This run uses the ASAP7 PDK with modified .lib files. The gates' delay, capacitance and power values were changed, so the results differ from those of the original ASAP7. The other PDK files (.lef, .gds, wire RC) are unchanged.

File: src/rtl/rgb_axis_packer.sv
// Colour-mapper pixel stream to AXI4-Stream video master with a skid FIFO,
// early stall, line/frame markers and a sticky overflow flag.
module rgb_axis_packer #(
    parameter int WIDTH      = 640,
    parameter int HEIGHT     = 480,
    parameter int FIFO_DEPTH = 16,
    parameter int SLACK      = 4
) (
    input  logic        clk,
    input  logic        reset,
    input  logic [23:0] rgb_in,
    input  logic        valid_in,
    output logic        stall,
    output logic [23:0] m_axis_tdata,
    output logic        m_axis_tvalid,
    input  logic        m_axis_tready,
    output logic        m_axis_tuser,
    output logic        m_axis_tlast,
    output logic        frame_done,
    output logic        overflow
);
    localparam int AW = $clog2(FIFO_DEPTH);
    localparam int XW = $clog2(WIDTH);
    localparam int YW = (HEIGHT > 1) ? $clog2(HEIGHT) : 1;
    localparam int OW = AW + 2;

    localparam logic [AW:0]   FULL_CNT = (AW+1)'(FIFO_DEPTH);
    localparam logic [OW-1:0] STALL_TH = OW'(FIFO_DEPTH + 1 - SLACK);
    localparam logic [XW-1:0] X_LAST   = XW'(WIDTH - 1);
    localparam logic [YW-1:0] Y_LAST   = YW'(HEIGHT - 1);

    logic [23:0]   mem [FIFO_DEPTH];
    logic [AW-1:0] wr_ptr, rd_ptr;
    logic [AW:0]   cnt, cnt_next;
    logic [OW-1:0] occ_next;
    logic [XW-1:0] x;
    logic [YW-1:0] y;

    logic pop, reg_load, fifo_empty, fifo_full;
    logic bypass, fifo_rd, fifo_wr, drop, tvalid_next;
    logic x_end, y_end;

    always_comb begin
        pop        = m_axis_tvalid & m_axis_tready;
        reg_load   = ~m_axis_tvalid | pop;
        fifo_empty = (cnt == '0);
        fifo_full  = (cnt == FULL_CNT);
        // An empty FIFO is skipped so a lone pixel reaches tvalid one cycle later.
        bypass     = reg_load & fifo_empty & valid_in;
        fifo_rd    = reg_load & ~fifo_empty;
        // A full FIFO still accepts when its head moves to the output register.
        fifo_wr    = valid_in & ~bypass & (~fifo_full | fifo_rd);
        drop       = valid_in & ~bypass & fifo_full & ~fifo_rd;
        cnt_next   = cnt + (AW+1)'(fifo_wr) - (AW+1)'(fifo_rd);
        tvalid_next = reg_load ? (fifo_rd | bypass) : 1'b1;
        occ_next   = OW'(cnt_next) + OW'(tvalid_next);
        x_end      = (x == X_LAST);
        y_end      = (y == Y_LAST);
    end

    // Markers derive from the position of the held pixel, so they cannot move until a pop.
    assign m_axis_tuser = m_axis_tvalid & (x == '0) & (y == '0);
    assign m_axis_tlast = m_axis_tvalid & x_end;

    always_ff @(posedge clk) begin
        if (fifo_wr) mem[wr_ptr] <= rgb_in;
    end

    always_ff @(posedge clk or negedge reset) begin
        if (!reset) begin
            wr_ptr        <= '0;
            rd_ptr        <= '0;
            cnt           <= '0;
            m_axis_tvalid <= 1'b0;
            m_axis_tdata  <= '0;
            x             <= '0;
            y             <= '0;
            frame_done    <= 1'b0;
            overflow      <= 1'b0;
            stall         <= 1'b0;
        end else begin
            if (fifo_wr) wr_ptr <= wr_ptr + AW'(1);
            if (fifo_rd) rd_ptr <= rd_ptr + AW'(1);
            cnt <= cnt_next;

            if (reg_load) begin
                m_axis_tvalid <= fifo_rd | bypass;
                if (fifo_rd)     m_axis_tdata <= mem[rd_ptr];
                else if (bypass) m_axis_tdata <= rgb_in;
            end

            frame_done <= pop & x_end & y_end;
            if (pop) begin
                if (x_end) begin
                    x <= '0;
                    y <= y_end ? '0 : y + YW'(1);
                end else begin
                    x <= x + XW'(1);
                end
            end

            if (drop) overflow <= 1'b1;
            stall <= (occ_next >= STALL_TH);
        end
    end
endmodule

File: config.mk
export PLATFORM = asap7
export DESIGN_NAME = rgb_axis_packer
export DESIGN_NICKNAME = d
export VERILOG_FILES = /design/src/rtl/rgb_axis_packer.sv
export SDC_FILE = /design/constraint.sdc
export NUM_CORES = 1
export LEC_CHECK = 0
export BC_NLDM_LIB_FILES = /design/modified/asap7sc7p5t_AO_RVT_FF_nldm_211120.lib /design/modified/asap7sc7p5t_INVBUF_RVT_FF_nldm_220122.lib /design/modified/asap7sc7p5t_OA_RVT_FF_nldm_211120.lib /design/modified/asap7sc7p5t_SIMPLE_RVT_FF_nldm_211120.lib /design/modified/asap7sc7p5t_SEQ_RVT_FF_nldm_220123.lib
export BUFFER_PORTS_ARGS = -buffer_cell BUFx2_ASAP7_75t_R
export CORE_MARGIN = 2
export CORE_UTILIZATION = 62
export CORNER = BC
export DETAILED_ROUTE_END_ITERATION = 10
export PLACE_DENSITY_LB_ADDON = 0.05
export SYNTH_ARGS = -nofsm -noshare
export SYNTH_HDL_FRONTEND = slang
export SYNTH_SLANG_ARGS = --single-unit
File: constraint.sdc
# times in ps, capacitances in fF
create_clock -name clk -period 401 [get_ports clk]
set_clock_uncertainty 5 [all_clocks]
set_input_delay 80.2 -clock clk [delete_from_list [all_inputs] [get_ports clk]]
set_output_delay 80.2 -clock clk [all_outputs]
set_load 10 [all_outputs]
File: asap7_excerpts/config.mk
# Excerpt of asap7/config.mk
# A value set with ?= is a default, which the design's own settings replace.
export DONT_USE_CELLS          = *x1p*_ASAP7* *xp*_ASAP7*
export DONT_USE_CELLS          += SDF* ICG*
export PLACE_DENSITY ?= 0.60
export MIN_ROUTING_LAYER       ?= M2
export MIN_CLK_ROUTING_LAYER   ?= M4
export MAX_ROUTING_LAYER       ?= M7
File: asap7_excerpts/tech.lef
# Excerpt of asap7/lef/asap7_tech_1x_201209.lef
LAYER M2
  TYPE ROUTING ;
  DIRECTION HORIZONTAL ;
  WIDTH 0.018 ;
  PITCH 0.045 0.036 ;
END M2
LAYER M3
  TYPE ROUTING ;
  DIRECTION VERTICAL ;
  PITCH 0.036 ;
  WIDTH 0.018 ;
END M3
LAYER M4
  TYPE ROUTING ;
  DIRECTION HORIZONTAL ;
  PITCH 0.048 ;
  WIDTH 0.024 ;
END M4
LAYER M5
  TYPE ROUTING ;
  DIRECTION VERTICAL ;
  PITCH 0.048 ;
  WIDTH 0.024 ;
END M5
LAYER M6
  TYPE ROUTING ;
  DIRECTION HORIZONTAL ;
  PITCH 0.064 ;
  WIDTH 0.032 ;
END M6
LAYER M7
  TYPE ROUTING ;
  DIRECTION VERTICAL ;
  PITCH 0.064 ;
  WIDTH 0.032 ;
  TYPE ROUTING ;
  DIRECTION VERTICAL ;
END M7
# Excerpt of asap7/lef/asap7sc7p5t_28_R_1x_220121a.lef
SITE asap7sc7p5t
  CLASS CORE ;
  SIZE 0.054 BY 0.270 ;
END asap7sc7p5t
File: asap7_excerpts/setRC.tcl
# Excerpt of asap7/setRC.tcl
# kohm/um and fF/um, for estimates until the routed wires are extracted.
set_layer_rc -layer M2 -resistance 4.62311E-02 -capacitance 1.84542E-01
set_layer_rc -layer M3 -resistance 3.63251E-02 -capacitance 1.53955E-01
set_layer_rc -layer M4 -resistance 2.03083E-02 -capacitance 1.89434E-01
set_layer_rc -layer M5 -resistance 1.93005E-02 -capacitance 1.71593E-01
set_layer_rc -layer M6 -resistance 1.18619E-02 -capacitance 1.76146E-01
set_layer_rc -layer M7 -resistance 1.25311E-02 -capacitance 1.47030E-01
set_wire_rc -signal -resistance 3.23151E-02 -capacitance 1.73323E-01
set_wire_rc -clock -resistance 5.13971E-02 -capacitance 1.44549E-01
File: asap7_excerpts/modified/cells.lib
/* Modified .lib (not the original ASAP7 values) */
/* An excerpt, not the whole library; the values are the modified ones that the flow read. Cells:
   for some kinds of gate, the type with the most instances after synthesis of run 1. Some cells of
   the worst setup path after layout of run 1 are included. Delay tables are given for some arcs of
   that path, cut to the rows and columns near its slews and loads. The other tables are samples,
   cut to their first index points. All files have the units and conditions of the first. Other
   cells, attributes and tables are omitted. */
/* /design/modified/asap7sc7p5t_AO_RVT_FF_nldm_211120.lib (modified) */
library (asap7sc7p5t_AO_RVT_FF_nldm_211120) {
  delay_model : table_lookup;
  capacitive_load_unit (1,ff);
  leakage_power_unit : "1pW";
  time_unit : "1ps";
  voltage_unit : "1V";
  nom_voltage : 0.77;
  lu_table_template (delay_template_7x7_x1) {
    variable_1 : input_net_transition;
    variable_2 : total_output_net_capacitance;
  }
  power_lut_template (power_template_7x7_x1) {
    variable_1 : input_transition_time;
    variable_2 : total_output_net_capacitance;
  }
  cell (AO21x1_ASAP7_75t_R) {
    area : 0.08748;
    leakage_power () {
      value : 91.0368;
    }
    pin (Y) {
      direction : output;
      function : "(A1 * A2) + (B)";
      timing () {
        related_pin : "A1";
        timing_sense : positive_unate;
        timing_type : combinational;
        cell_rise (delay_template_7x7_x1) {
          index_1 ("5, 10");
          index_2 ("0.72, 1.44");
          values ( \
            "13.6591, 16.1789", \
            "14.6317, 17.1556" \
          );
        }
      }
      internal_power () {
        related_pin : "B";
        when : "(!A1 * !A2)";
        rise_power (power_template_7x7_x1) {
          index_1 ("5, 10, 20");
          index_2 ("0.72, 1.44");
          values ( \
            "0.161932, 0.16955", \
            "0.154157, 0.160425", \
            "0.149604, 0.155286" \
          );
        }
      }
    }
    pin (A1) {
      direction : input;
      capacitance : 0.638608;
      rise_capacitance : 0.638608;
      fall_capacitance : 0.629945;
    }
    pin (A2) {
      direction : input;
      capacitance : 0.653198;
      rise_capacitance : 0.653198;
      fall_capacitance : 0.653021;
    }
    pin (B) {
      direction : input;
      capacitance : 0.653497;
      rise_capacitance : 0.645623;
      fall_capacitance : 0.653497;
    }
  }
}
/* /design/modified/asap7sc7p5t_INVBUF_RVT_FF_nldm_220122.lib (modified) */
library (asap7sc7p5t_INVBUF_RVT_FF_nldm_211120) {
  lu_table_template (delay_template_7x7_x1) {
    variable_1 : input_net_transition;
    variable_2 : total_output_net_capacitance;
  }
  cell (BUFx2_ASAP7_75t_R) {
    area : 0.0729;
    leakage_power () {
      value : 49.5778;
    }
    pin (Y) {
      direction : output;
      function : "A";
    }
    pin (A) {
      direction : input;
      capacitance : 0.761695;
      rise_capacitance : 0.761695;
      fall_capacitance : 0.761252;
    }
  }
  cell (BUFx3_ASAP7_75t_R) {
    area : 0.08748;
    pin (Y) {
      direction : output;
      function : "A";
      timing () {
        related_pin : "A";
        timing_sense : positive_unate;
        timing_type : combinational;
        cell_rise (delay_template_7x7_x1) {
          index_1 ("20, 40, 80");
          index_2 ("5.76, 11.52");
          values ( \
            "20.5983, 25.9151", \
            "24.3011, 29.7111", \
            "29.1576, 34.5882" \
          );
        }
      }
    }
    pin (A) {
      direction : input;
      capacitance : 0.915437;
      rise_capacitance : 0.915243;
      fall_capacitance : 0.915437;
    }
  }
  cell (INVx1_ASAP7_75t_R) {
    area : 0.04374;
    leakage_power () {
      value : 19.8959;
    }
    pin (Y) {
      direction : output;
      function : "!A";
      timing () {
        related_pin : "A";
        timing_sense : negative_unate;
        timing_type : combinational;
        cell_rise (delay_template_7x7_x1) {
          index_1 ("5, 10");
          index_2 ("0.72, 1.44, 2.88");
          values ( \
            "7.05284, 9.73459, 14.9859", \
            "9.05991, 12.0182, 17.2458" \
          );
        }
      }
    }
    pin (A) {
      direction : input;
      capacitance : 0.909342;
      rise_capacitance : 0.909292;
      fall_capacitance : 0.909342;
    }
  }
}
/* /design/modified/asap7sc7p5t_OA_RVT_FF_nldm_211120.lib (modified) */
library (asap7sc7p5t_OA_RVT_FF_nldm_211120) {
  lu_table_template (delay_template_7x7_x1) {
    variable_1 : input_net_transition;
    variable_2 : total_output_net_capacitance;
  }
  cell (OA211x2_ASAP7_75t_R) {
    area : 0.11664;
    leakage_power () {
      value : 103.278;
    }
    pin (Y) {
      direction : output;
      function : "(A1 * B * C) + (A2 * B * C)";
      timing () {
        related_pin : "A1";
        timing_sense : positive_unate;
        timing_type : combinational;
        cell_rise (delay_template_7x7_x1) {
          index_1 ("5, 10, 20");
          index_2 ("1.44, 2.88, 5.76");
          values ( \
            "27.877, 32.0306, 38.8909", \
            "29.9213, 33.9372, 40.8305", \
            "33.8574, 37.9708, 44.8381" \
          );
        }
      }
    }
    pin (A1) {
      direction : input;
      capacitance : 0.611518;
      rise_capacitance : 0.606402;
      fall_capacitance : 0.611518;
    }
    pin (A2) {
      direction : input;
      capacitance : 0.644573;
      rise_capacitance : 0.644176;
      fall_capacitance : 0.644573;
    }
    pin (B) {
      direction : input;
      capacitance : 0.493829;
      rise_capacitance : 0.493829;
      fall_capacitance : 0.486229;
    }
    pin (C) {
      direction : input;
      capacitance : 0.505405;
      rise_capacitance : 0.505405;
      fall_capacitance : 0.49623;
    }
  }
}
/* /design/modified/asap7sc7p5t_SIMPLE_RVT_FF_nldm_211120.lib (modified) */
library (asap7sc7p5t_SIMPLE_RVT_FF_nldm_250407) {
  lu_table_template (delay_template_7x7) {
    variable_1 : input_net_transition;
    variable_2 : total_output_net_capacitance;
  }
  power_lut_template (power_template_7x7) {
    variable_1 : input_transition_time;
    variable_2 : total_output_net_capacitance;
  }
  cell (AND2x2_ASAP7_75t_R) {
    area : 0.08748;
    cell_leakage_power : 72.1977;
    leakage_power () {
      value : 72.1977;
    }
    pin (Y) {
      direction : output;
      function : "(A * B)";
    }
    pin (A) {
      direction : input;
      capacitance : 0.599459;
      rise_capacitance : 0.599459;
      fall_capacitance : 0.58749;
    }
    pin (B) {
      direction : input;
      capacitance : 0.611632;
      rise_capacitance : 0.610707;
      fall_capacitance : 0.611632;
    }
  }
  cell (AND5x1_ASAP7_75t_R) {
    area : 0.11664;
    pin (Y) {
      direction : output;
      function : "(A * B * C * D * E)";
      timing () {
        related_pin : "A";
        timing_sense : positive_unate;
        timing_type : combinational;
        cell_rise (delay_template_7x7) {
          index_1 ("10, 20");
          index_2 ("5.76, 11.52");
          values ( \
            "58.9645, 82.5286", \
            "62.695, 86.2821" \
          );
        }
      }
      timing () {
        related_pin : "D";
        timing_sense : positive_unate;
        timing_type : combinational;
        cell_rise (delay_template_7x7) {
          index_1 ("5, 10, 20");
          index_2 ("5.76, 11.52, 23.04");
          values ( \
            "63.5194, 87.0773, 132.17", \
            "64.6504, 88.2314, 133.347", \
            "66.6099, 90.1609, 135.279" \
          );
        }
      }
    }
    pin (A) {
      direction : input;
      capacitance : 0.599728;
      rise_capacitance : 0.597749;
      fall_capacitance : 0.599728;
    }
    pin (B) {
      direction : input;
      capacitance : 0.552301;
      rise_capacitance : 0.552301;
      fall_capacitance : 0.541562;
    }
    pin (C) {
      direction : input;
      capacitance : 0.550804;
      rise_capacitance : 0.550804;
      fall_capacitance : 0.539108;
    }
    pin (D) {
      direction : input;
      capacitance : 0.550462;
      rise_capacitance : 0.550462;
      fall_capacitance : 0.538125;
    }
    pin (E) {
      direction : input;
      capacitance : 0.594029;
      rise_capacitance : 0.594029;
      fall_capacitance : 0.580771;
    }
  }
  cell (FAx1_ASAP7_75t_R) {
    area : 0.20412;
    cell_leakage_power : 130.887;
    leakage_power () {
      value : 130.887;
    }
    pin (CON) {
      direction : output;
      function : "(!A * !B) + (!A * !CI) + (!B * !CI)";
      timing () {
        related_pin : "A";
        timing_sense : negative_unate;
        timing_type : combinational;
        cell_rise (delay_template_7x7) {
          index_1 ("5, 10");
          index_2 ("0.72, 1.44");
          values ( \
            "13.7652, 17.4695", \
            "15.0924, 18.8091" \
          );
        }
      }
    }
    pin (SN) {
      direction : output;
      function : "(A * B * !CI) + (A * !B * CI) + (!A * B * CI) + (!A * !B * !CI)";
    }
    pin (A) {
      direction : input;
      capacitance : 2.69713;
      rise_capacitance : 2.69713;
      fall_capacitance : 2.69465;
    }
    pin (B) {
      direction : input;
      capacitance : 2.95941;
      rise_capacitance : 2.9551;
      fall_capacitance : 2.95941;
    }
    pin (CI) {
      direction : input;
      capacitance : 2.1797;
      rise_capacitance : 2.17673;
      fall_capacitance : 2.1797;
    }
  }
  cell (NAND2x1_ASAP7_75t_R) {
    area : 0.08748;
    cell_leakage_power : 64.2601;
    leakage_power () {
      value : 64.2601;
    }
    pin (Y) {
      direction : output;
      function : "(!A) + (!B)";
      timing () {
        related_pin : "A";
        timing_sense : negative_unate;
        timing_type : combinational;
        cell_rise (delay_template_7x7) {
          index_1 ("5, 10");
          index_2 ("0.72, 1.44, 2.88");
          values ( \
            "8.91818, 11.2208, 15.6967", \
            "10.8031, 13.1194, 17.6258" \
          );
        }
      }
    }
    pin (A) {
      direction : input;
      capacitance : 1.14372;
      rise_capacitance : 1.14372;
      fall_capacitance : 1.10803;
    }
    pin (B) {
      direction : input;
      capacitance : 1.14538;
      rise_capacitance : 1.14368;
      fall_capacitance : 1.14538;
    }
  }
  cell (NOR2x1_ASAP7_75t_R) {
    area : 0.08748;
    cell_leakage_power : 28.8999;
    leakage_power () {
      value : 28.8999;
    }
    pin (Y) {
      direction : output;
      function : "(!A * !B)";
      timing () {
        related_pin : "A";
        timing_sense : negative_unate;
        timing_type : combinational;
        cell_rise (delay_template_7x7) {
          index_1 ("5, 10");
          index_2 ("0.72, 1.44");
          values ( \
            "10.5026, 13.4267", \
            "12.3891, 15.4065" \
          );
        }
      }
      internal_power () {
        related_pin : "B";
        rise_power (power_template_7x7) {
          index_1 ("5, 10");
          index_2 ("0.72, 1.44");
          values ( \
            "0.629399, 0.643945", \
            "0.613227, 0.62529" \
          );
        }
      }
    }
    pin (A) {
      direction : input;
      capacitance : 1.1766;
      rise_capacitance : 1.13697;
      fall_capacitance : 1.1766;
    }
    pin (B) {
      direction : input;
      capacitance : 1.19253;
      rise_capacitance : 1.19253;
      fall_capacitance : 1.19041;
    }
  }
  cell (OR3x1_ASAP7_75t_R) {
    area : 0.08748;
    cell_leakage_power : 58.9734;
    leakage_power () {
      value : 58.9734;
    }
    pin (Y) {
      direction : output;
      function : "(A) + (B) + (C)";
      timing () {
        related_pin : "A";
        timing_sense : positive_unate;
        timing_type : combinational;
        cell_rise (delay_template_7x7) {
          index_1 ("5, 10, 20");
          index_2 ("0.72, 1.44");
          values ( \
            "8.4877, 10.2562", \
            "9.68337, 11.4541", \
            "11.3166, 13.1128" \
          );
        }
      }
    }
    pin (A) {
      direction : input;
      capacitance : 0.647158;
      rise_capacitance : 0.647158;
      fall_capacitance : 0.645942;
    }
    pin (B) {
      direction : input;
      capacitance : 0.607055;
      rise_capacitance : 0.595445;
      fall_capacitance : 0.607055;
    }
    pin (C) {
      direction : input;
      capacitance : 0.639805;
      rise_capacitance : 0.626831;
      fall_capacitance : 0.639805;
    }
  }
  cell (TIEHIx1_ASAP7_75t_R) {
    area : 0.04374;
    cell_leakage_power : 0.830252;
    leakage_power () {
      value : 0.830252;
    }
    pin (H) {
      direction : output;
      function : "1";
    }
  }
  cell (XNOR2x2_ASAP7_75t_R) {
    area : 0.16038;
    cell_leakage_power : 80.2698;
    leakage_power () {
      value : 80.2698;
    }
    pin (Y) {
      direction : output;
      function : "(A * B) + (!A * !B)";
      timing () {
        related_pin : "A";
        timing_sense : non_unate;
        timing_type : combinational;
        cell_rise (delay_template_7x7) {
          index_1 ("5, 10");
          index_2 ("1.44, 2.88, 5.76");
          values ( \
            "19.9059, 22.0826, 25.9906", \
            "21.0151, 23.197, 27.101" \
          );
        }
      }
    }
    pin (A) {
      direction : input;
      capacitance : 1.14717;
      rise_capacitance : 1.14038;
      fall_capacitance : 1.14717;
    }
    pin (B) {
      direction : input;
      capacitance : 1.0752;
      rise_capacitance : 1.0752;
      fall_capacitance : 0.97331;
    }
  }
}
/* /design/modified/asap7sc7p5t_SEQ_RVT_FF_nldm_220123.lib (modified) */
library (asap7sc7p5t_SEQ_RVT_FF_nldm_220123) {
  lu_table_template (delay_template_7x7) {
    variable_1 : input_net_transition;
    variable_2 : total_output_net_capacitance;
  }
  power_lut_template (passive_power_template_7x1) {
    variable_1 : input_transition_time;
  }
  cell (DFFASRHQNx1_ASAP7_75t_R) {
    area : 0.37908;
    pin (QN) {
      direction : output;
      function : "IQN";
      timing () {
        related_pin : "CLK";
        timing_sense : non_unate;
        timing_type : rising_edge;
        cell_rise (delay_template_7x7) {
          index_1 ("10, 20");
          index_2 ("1.44, 2.88, 5.76");
          values ( \
            "37.3809, 42.5717, 51.1834", \
            "39.7912, 44.9816, 53.5959" \
          );
        }
      }
    }
    pin (CLK) {
      direction : input;
      capacitance : 0.674224;
      rise_capacitance : 0.674224;
      fall_capacitance : 0.673964;
    }
    pin (D) {
      direction : input;
      capacitance : 0.835395;
      rise_capacitance : 0.835395;
      fall_capacitance : 0.831485;
    }
    pin (RESETN) {
      direction : input;
      capacitance : 1.0759;
      rise_capacitance : 1.0759;
      fall_capacitance : 1.07241;
    }
    pin (SETN) {
      direction : input;
      capacitance : 1.56038;
      rise_capacitance : 1.55723;
      fall_capacitance : 1.56038;
    }
    ff (IQN,IQNN) {
      clear : "!SETN";
      clocked_on : "CLK";
      next_state : "!D";
      preset : "!RESETN";
    }
  }
  cell (DFFHQNx1_ASAP7_75t_R) {
    area : 0.2916;
    leakage_power () {
      value : 78.363;
    }
    pin (QN) {
      direction : output;
      function : "IQN";
    }
    pin (CLK) {
      direction : input;
      capacitance : 0.699493;
      rise_capacitance : 0.693382;
      fall_capacitance : 0.699493;
      internal_power () {
        when : "(!D * !QN)";
        fall_power (passive_power_template_7x1) {
          index_1 ("5, 10, 20");
          values ( \
            "1.02921, 1.0209, 1.01351" \
          );
        }
      }
    }
    pin (D) {
      direction : input;
      capacitance : 0.832609;
      rise_capacitance : 0.832609;
      fall_capacitance : 0.829803;
    }
    ff (IQN,IQNN) {
      clocked_on : "CLK";
      next_state : "!D";
    }
  }
}
The following results are with the modified .lib, not the original.
# The excerpt's cells in the synthesized netlist of run 1

Instances and area:

| cell type        | count | area (µm²) |
|---|---|---|
| AO21x1           | 501   | 43.827 |
| DFFHQNx1         | 384   | 111.974 |
| NOR2x1           | 347   | 30.356 |
| AND2x2           | 174   | 15.222 |
| BUFx2            | 134   | 9.769 |
| INVx1            | 132   | 5.774 |
| NAND2x1          | 119   | 10.410 |
| OA211x2          | 88    | 10.264 |
| DFFASRHQNx1      | 60    | 22.745 |
| OR3x1            | 45    | 3.937 |
| BUFx3            | 25    | 2.187 |
| XNOR2x2          | 16    | 2.566 |
| AND5x1           | 7     | 0.816 |
| FAx1             | 1     | 0.204 |
| TIEHIx1          | 1     | 0.044 |
| other types (20) | 235   | 29.787 |
| total            | 2269  | 299.881 |

# Cell delays on the worst setup path of the routed design of run 1

With extracted wires. A load is pins plus wire; the timer also models wire resistance, so a delay can differ from the table's value at that load.

Path type: flip-flop to output port
Launch clock arrival: 77.9 ps

Arc by arc:

| cell type   | arc       | edge in and out | wire delay to the input (ps) | input slew (ps) | fanout | load capacitance (fF) | cell delay (ps) | output arrival (ps) |
|---|---|---|---|---|---|---|---|---|
| DFFASRHQNx1 | CLK -> QN | rise -> rise    | 0.0                          | 17.7            | 3      | 2.89                  | 44.2            | 122.2 |
| AND4x1      | C -> Y    | rise -> rise    | 0.4                          | 24.8            | 1      | 1.11                  | 37.7            | 160.3 |
| AND5x1      | A -> Y    | rise -> rise    | 0.2                          | 18.9            | 1      | 0.72                  | 41.6            | 202.1 |
| AND5x1      | D -> Y    | rise -> rise    | 0.1                          | 18.5            | 1      | 0.95                  | 46.6            | 248.8 |
| AND4x1      | D -> Y    | rise -> rise    | 0.1                          | 20.8            | 1      | 1.22                  | 37.3            | 286.2 |
| BUFx3       | A -> Y    | rise -> rise    | 0.1                          | 20.3            | 1      | 10.24                 | 24.1            | 310.5 |

Arrival: 311.7 ps
Required time: 315.8 ps
Setup slack: 4.1 ps

The following results are with the modified .lib, not the original.
==> results of run 1 <==
-- state kept, by name, summed over array words and instances, names as in the netlist --
| name | cells |
|---|---|
| y | 9 |
| rd_ptr | 4 |
| x | 10 |
| wr_ptr | 4 |
| frame_done | 1 |
| mem | 384 |
| overflow | 1 |
| m_axis_tdata | 24 |
| cnt | 5 |
| m_axis_tvalid | 1 |
| stall | 1 |
-- synth_stat cells (27+ instances only) --
master,instances,area [um^2]
AND2x2,174,15.2
AOI22x1,29,4.23
NAND2x1,119,10.4
DFFHQNx1,384,112
BUFx2,134,9.77
NOR2x1,347,30.4
OR3x1,45,3.94
DFFASRHQNx1,60,22.7
OA211x2,88,10.3
OAI21x1,27,3.15
INVx1,132,5.77
AO21x1,501,43.8
-- what timing repair did --
action | in CTS | in global routing
resized for setup | 1 | 0
endpoints found under the setup margin | 1 | 1
setup buffers | 1 | 3
pin swaps | 3 | 0
-- per-stage QoR --
stage	setup TNS [ps]	setup WS (ps)	cell area, um^2	cells
2_1_floorplan	0	71.4	302	2328
6_report	0	4.09	312	2458
5_1_grt	-1.84	-1.84	312	2458
3_3_place_gp	0	32.9	303	2417
4_1_cts	-3.18	-3.18	312	2455
3_5_place_dp	0	29.9	303	2417
-- power by group --
part	internal, mW	leakage, nW	switching [mW]
combinational	2.73	91.2	2.17
clock	0.676	4.82	0.730
sequential	4.57	34.2	0.707
-- cells by family after synthesis --
family	Yosys count	synth area share, %
adders and majority gates	1	0.0681
AOI/OAI and AO/OA	722	24.0
and+or+nand+nor	755	22.4
buffers and inverters	321	7.28
xor gates and xnor gates	25	1.34
DFF	444	44.9
other	1	0.0146
-- worst paths after layout --
| kind | from | to | slack, ps | cells past startpoint |
|---|---|---|---|---|
| max | x[4] | m_axis_tuser | 4 | 5 |
| min | reset | x[4] | 17 | 1 |
| max reg2reg | rd_ptr[0] | m_axis_tdata[17] | 29 | 5 |
| min reg2reg | mem[10][8] | mem[10][8] | 32 | 1 |
| max in group asynchronous | reset | overflow | 290 | 2 |
| min in group clk | valid_in | m_axis_tvalid | 30 | 3 |
-- routing by layer --
metal | vias up | global-route usage, % | wire length [um]
M2 | 10800 | 26.9 | 2420
M5 | 0 | 1.52 | 122
M6 | 0 | 0 | 0
M3 | 1140 | 22.1 | 2980
M7 | - | 0 | 0
M1 | 7560 | - | -
M4 | 101 | 1.91 | 693
-- final cells by class --
cell class,instances,share of cell area [%]
tie,60,0.842
inverter,132,1.87
multi-input combinational,1503,46.2
clock buffer,32,2.64
clock inverter,5,0.150
tap,160,1.50
sequential,444,43.2
timing repair buffer,122,3.61
==> impl_metrics.yaml, run 1 <==
final_layout:
  layout-drive-gt1-share_pct: 21.7
  areaGrowthSynthToFinish_pct: 3.99
  n_fill_cell: 2440
  diodes: 0
  multi_input_area_um2: 144
  fin_util_pct: 65.9
  register_area_um2: 135
  mostFrequentLayoutCells: "501 x AO21x1, 384 x DFFHQNx1, 346 x NOR2x1"
  layout_commonest_cell: "AO21x1"
  nets: 2313
status:
  status: "complete, no violations"
pwr:
  total_power_mw: 11.6
  p_leak_nw: 130
  vdd_drop_max_uv: 16500
  cellPowerDensity_mw_per_mm2: 37100
sta:
  tightest_slew_ps: 252
  hold_ws_ps: 17.2
  slew_headroom_pct: 21.2
  fmax_mhz: 2520
  drv_slew: 0
  finalCriticalPeriod_ps: 397
  setup_violations: 0
  rsz0062_at_grt: "true"
  layout_worst_path_cycle_share_pct: 99.0
  hold_violations: 0
synthesis:
  ys_seq_area_share_pct: 44.9
  syn_area_per_cell_um2: 0.132
  synth.distinct_cells: 35
  synth_warnings: 1
  ys_async_sr_fraction_pct: 13.5
  netlist_area_um2: 300
  synth_flop_cell: "DFFHQNx1"
  ys_seq_elements: 444
  syn_inst: 2269
clocking:
  cts_tree: "built"
  htreeDepth: 1
  clock-root-buffer: "BUFx8"
  clk_pin_slew_ps: 18
  cts.path.max_buffers: 3
  clk_latency_ps: 81
  cts_hold_buffers: 0
  cts_buffers: 21
  clkSinkCount: 444
drt:
  vias_per_cell: 7.98
  ant_nets: 0
  wl_per_cell_um: 2.53
  first_pass_iters: 4
  routed_wl_um: 6220
  route.vias.total: 19600
  drt_iter0_markers: 513
  drcViolationCount: 0
run:
  drv_cap: 0
worst_setup_path:
  end_kind: "primary output"
  path_max_fanout: 3
  cp_top_family: "simple AND/OR/NAND/NOR gates"
  cpPeakStageDelay_ps: 47
  crit_slowest_cell: "AND5x1"
  crit_chain: "AND4x1, AND5x1, AND5x1, AND4x1, BUFx3"
  start_kind: "flop"
  crit_arrival_ps: 312
  critical_path_class: "reg2out"
  crit_required_ps: 316
  cp_num_buf_inv: 1
floorplanning:
  dieWidth_um: 26.0
  die_area_um2: 676
  start_util_pct: 63.3
  rows: 80
  ios: 58
  core_um2: 474
  die_h_um: 26.0
placed_design:
  io_buffer_count: 57
  hpwl_um: 3860
  place_congestion: 0.566
global_route:
  grt_pass1_wl_um: 9540
  grt_max_degree: 207
  grtUsageTotal_pct: 10.8
  grt_pass1_vias: 17600
  grt_overflow: 0
worst_hold_path:
  hold_path_class: "in2async"
No activity file was read; power rests on OpenSTA's default activity.
==> inputs of run 2 (changes only) <==
CORE_UTILIZATION = 64   (was 62)
CTS_BUF_LIST = BUFx4_ASAP7_75t_R   (was not set)
PLACE_DENSITY = 0.84   (was not set)
PLACE_DENSITY_LB_ADDON = not set   (was 0.05)
The following results are with the modified .lib, not the original.
==> run 2 against run 1 <==
Effect of this change: sequential cell count is the same; critical path type unchanged; worst setup slack improved by 1.2 ps; routed wire length decreased by 0.45%; die area fell by 2.6%; non-clock buffer count is 4 lower.
==> impl_metrics.yaml, run 2 (same netlist as run 1, synthesis figures left out) <==
status:
  status: "complete, no violations"
drt:
  drcViolationCount: 0
  wl_per_cell_um: 2.44
  ant_nets: 0
  drt_iter0_markers: 393
  route.vias.total: 20300
  routed_wl_um: 6190
  first_pass_iters: 4
  vias_per_cell: 8.01
worst_setup_path:
  crit_arrival_ps: 311
  crit_required_ps: 316
  critical_path_class: "reg2out"
  end_kind: "primary output"
  path_max_fanout: 2
  start_kind: "flop"
placed_design:
  place_congestion: 0.580
  io_buffer_count: 57
  placed_cells: 2410
  hpwl_um: 3880
  place_ws_ps: 34.7
sta:
  finalCriticalPeriod_ps: 396
  rsz0062_at_grt: "true"
  slew_headroom_pct: 18.9
  fmax_mhz: 2530
  tightest_slew_ps: 260
  drv_slew: 0
  layout_setup_ws_ps: 5.27
  setup_violations: 0
  hold_violations: 0
  layout_worst_path_cycle_share_pct: 98.7
clocking:
  htreeDepth: 3
  cts_buffers: 71
  clk_pin_slew_ps: 16
  cts.path.max_buffers: 3
  clkSinkCount: 444
  clock-root-buffer: "BUFx4"
  cts_tree: "built"
  clk_latency_ps: 83
pwr:
  cellPowerDensity_mw_per_mm2: 37300
  total_power_mw: 11.7
  vdd_drop_max_uv: 14400
  p_leak_nw: 131
floorplanning:
  rows: 79
  die_h_um: 25.6
  ios: 58
  die_area_um2: 658
  core_um2: 460
  dieWidth_um: 25.6
  start_util_pct: 65.3
final_layout:
  mostFrequentLayoutCells: "501 x AO21x1, 384 x DFFHQNx1, 346 x NOR2x1"
  nets: 2359
  largest_register_ffs: 384
  fin_cells: 2539
  top_register: "mem"
  layout-drive-gt1-share_pct: 24.3
  diodes: 0
  reg_top3: "mem x384, m_axis_tdata x24, x x10"
  areaGrowthSynthToFinish_pct: 5.11
  layout_commonest_cell: "AO21x1"
worst_hold_path:
  hold_path_class: "in2async"
global_route:
  grt_overflow: 0
  grt_pass1_wl_um: 9550
  grtUsageTotal_pct: 11.1
  grt_pass1_vias: 18300
  grt_max_degree: 207
run:
  drv_cap: 0
-- run 2: critical path, cell delays in order, from the launching register on --
cell         delay [ps]
DFFASRHQNx1          42
AND4x1               38
AND5x1               43
AND5x1               46
AND4x1               36
BUFx3                24
-- run 2: what timing repair did --
item | 4_1_cts | 5_1_grt
hold buffers | 0 | 0
gates resized for setup | 1 | 0
cloned | 0 | 0
pin swaps | 3 | 0
setup buffers | 4 | 1
setup endpoints to repair | 1 | 1
-- run 2: layer usage --
metal	routed length [um]	up-vias	GRT usage (%)	part of all wire, %
M1	-	7689	-	-
M2	2160	11000	26.0	35
M3	3050	1415	23.0	49
M4	817	177	2.76	13
M5	167	4	2.51	2.7
M6	1	2	0	0.016
M7	0	-	0	0
-- run 2: final timing paths --
| kind | cells past startpoint | slack (ps) | endpoint | startpoint |
|---|---|---|---|---|
| worst max-delay path | 5 | 5 | m_axis_tuser | x[0] |
| worst min-delay path | 1 | 20 | stall | reset |
| worst max register to register | 5 | 39 | m_axis_tdata[12] | rd_ptr[0] |
| worst min register to register | 1 | 32 | mem[5][16] | mem[5][16] |
| max in group asynchronous | 2 | 290 | m_axis_tdata[6] | reset |
| min in group clk | 2 | 30 | mem[5][13] | rgb_in[13] |
-- run 2: per-stage QoR --
step / area (um^2) / util (%) / hold slack, ps / setup TNS (ps)
after detailed placement: 303 / 65.8 / 32.0 / 0
after floorplan: 302 / - / 30.8 / 0
after global routing: 315 / 68.6 / 18.5 / -4.54
after CTS: 315 / 68.6 / 19.5 / 0
final: 315 / 68.6 / 20.2 / 0
after global placement: 303 / 65.8 / 31.6 / 0
-- run 2: layout make-up --
cell class | count | area, um^2
clock inverters | 11 | 0.612
multi-input cells | 1503 | 144
fillers | 2250 | 144
inverters | 132 | 5.82
repair buffers | 118 | 11.2
flip-flops and latches | 444 | 135
well taps | 158 | 4.61
tie cells | 60 | 2.62
clock buffers | 113 | 11.5
-- run 2: power by group --
group          switching (mW)  internal, mW
Sequential              0.710          4.58
Clock                   0.750         0.777
Combinational            2.17          2.75
==> inputs of run 3 (changes only) <==
--- a/config.mk
+++ b/config.mk
@@ -13,2 +13,3 @@
 export CTS_BUF_LIST = BUFx4_ASAP7_75t_R
+export CTS_CLUSTER_DIAMETER = 20
 export DETAILED_ROUTE_END_ITERATION = 10
==> constraint.sdc (replaced) <==
# times in ps, capacitances in fF
create_clock -name clk -period 401 [get_ports clk]
set_clock_uncertainty 5 [all_clocks]
set_input_delay 0 -clock clk [delete_from_list [all_inputs] [get_ports clk]]
set_output_delay 0 -clock clk [all_outputs]
set_load 10 [all_outputs]
The following results are with the modified .lib, not the original.
==> run 3 against run 2 <==
Effect of this change: fmax is 12% higher; global-route usage is 0.28 points higher; cell area is 3.3% higher; clock power hardly changed; routed wire length is 2.1% higher; count of clock-buffer cells in the layout is 6 higher; sequential share of layout area is 1.4 points lower; worst hold slack worse by 14 ps; die area stayed put; worst setup slack better by 43 ps; sequential power hardly changed.
==> impl_metrics.yaml, run 3 (same netlist as run 1, synthesis figures left out) <==
final_layout:
  diodes: 0
  reg_top3: "mem x384, m_axis_tdata x24, x x10"
  top_register: "mem"
  mostFrequentLayoutCells: "501 x AO21x1, 384 x DFFHQNx1, 346 x NOR2x1"
  largest_register_ffs: 384
  layout_commonest_cell: "AO21x1"
  nets: 2501
  n_fill_cell: 2172
  layout-drive-gt1-share_pct: 28.7
  areaGrowthSynthToFinish_pct: 8.55
global_route:
  grt_overflow: 0
  grtUsageTotal_pct: 11.4
  grt_pass1_vias: 19300
  grt_max_degree: 207
  grt_pass1_wl_um: 9820
drt:
  wl_per_cell_um: 2.36
  first_pass_iters: 4
  routed_wl_um: 6320
  vias_per_cell: 7.82
  drt_iter0_markers: 446
  ant_nets: 0
  drcViolationCount: 0
  route.vias.total: 21000
clocking:
  cts_buffers: 70
  cts.path.max_buffers: 3
  clk_latency_ps: 82
  ctsResizeCount: 0
  clk_pin_slew_ps: 19
  cts_hold_buffers: 157
  clkSinkCount: 444
  cts_tree: "built"
  htreeDepth: 3
  clock-root-buffer: "BUFx4"
  postCtsSetupRepairBufs: 0
sta:
  layout_worst_path_cycle_share_pct: 88.1
  fmax_mhz: 2830
  setup_tns_ps: 0
  tightest_slew_ps: 215
  rsz0062_at_grt: "false"
  hold_violations: 0
  slew_headroom_pct: 32.7
  layout_setup_ws_ps: 47.9
  drv_slew: 0
  setup_violations: 0
  finalCriticalPeriod_ps: 353
placed_design:
  io_buffer_count: 57
  place_congestion: 0.565
  hpwl_um: 3730
  place_ws_ps: 65.8
floorplanning:
  die_h_um: 25.6
  ios: 58
  rows: 79
  die_area_um2: 658
  dieWidth_um: 25.6
  start_util_pct: 65.3
  core_um2: 460
worst_setup_path:
  cpPeakStageDelay_ps: 59
  crit_slowest_cell: "AND4x2"
  crit_arrival_ps: 420
  crit_chain: "AND4x2, OAI21x1, BUFx3, AND4x1, BUFx3, NOR2x1, AO21x1, BUFx2"
  start_kind: "flop"
  critical_path_class: "reg2reg"
  path_common_cell: "BUFx3"
  path_max_fanout: 33
  end_kind: "flop"
  crit_required_ps: 468
status:
  status: "complete, no violations"
pwr:
  p_leak_nw: 134
  cellPowerDensity_mw_per_mm2: 36400
  vdd_drop_max_uv: 17200
run:
  drv_cap: 0
worst_hold_path:
  hold_path_class: "in2reg"
-- run 3: cell count changes in the layout (fill, tap and decap cells not counted), sizes merged --
cell / change
BUF: +149
INV: -5
-- run 3: final cells by class --
class | instances | area (um^2) | share of cell area, %
clock inverters | 6 | 0.365 | 0.112
repair buffers | 261 | 21.2 | 6.50
clock buffers | 119 | 12.1 | 3.73
well taps | 158 | 4.61 | 1.42
tie cells | 60 | 2.62 | 0.806
inverters | 132 | 5.82 | 1.79
flip-flops and latches | 444 | 135 | 41.4
multi-input cells | 1503 | 144 | 44.3
-- run 3: layer usage --
layer,up-vias,share of wire [%],track usage [%],wire length (um)
M1,7975,-,-,-
M2,11300,34,26.7,2150
M3,1539,50,24.1,3140
M4,148,14,2.33,877
M5,2,2.2,2.31,137
M6,0,0.19,0,12
M7,-,0,0,0
-- run 3: power by group --
part / total (mW) / internal, mW / switching (mW)
logic: 4.97 / 2.79 / 2.19
clock network: 1.56 / 0.815 / 0.749
registers: 5.30 / 4.58 / 0.721
total: 11.8 / 8.19 / 3.65
-- run 3: per-stage QoR --
stage | std cells | util [%] | hold slack, ps | total power [mW] | instance area (um^2)
finish | 2683 | 70.8 | 5.97 | 11.8 | 326
global route | 2683 | 70.8 | 1.10 | 12.1 | 326
CTS | 2683 | 70.8 | 0.739 | 11.8 | 326
detailed placement | 2401 | 65.6 | 32.2 | 10.2 | 302
global placement | 2401 | 65.6 | 31.6 | 10.1 | 302
floorplan | 2328 | - | -20.0 | 9.75 | 302
-- run 3: critical path: cells and delay by family (launching register included) --
| family | cells | cell delay [ps] |
|---|---|---|
| AO/OA/AOI/OAI | 2 | 66 |
| buffers and inverters | 3 | 77 |
| flip-flops | 1 | 59 |
| AND/OR/NAND/NOR | 3 | 107 |
-- run 3: worst paths after layout --
check,startpoint,end,slack (ps),cells past startpoint
worst max-delay path,cnt[1],mem[15][19],48,8
worst min-delay path,rgb_in[14],mem[13][14],6,6
worst max register to register,cnt[1],mem[15][19],48,8
worst min register to register,mem[5][17],mem[5][17],32,1
max in group asynchronous,reset,m_axis_tdata[20],313,7
min in group asynchronous,reset,m_axis_tdata[22],9,8
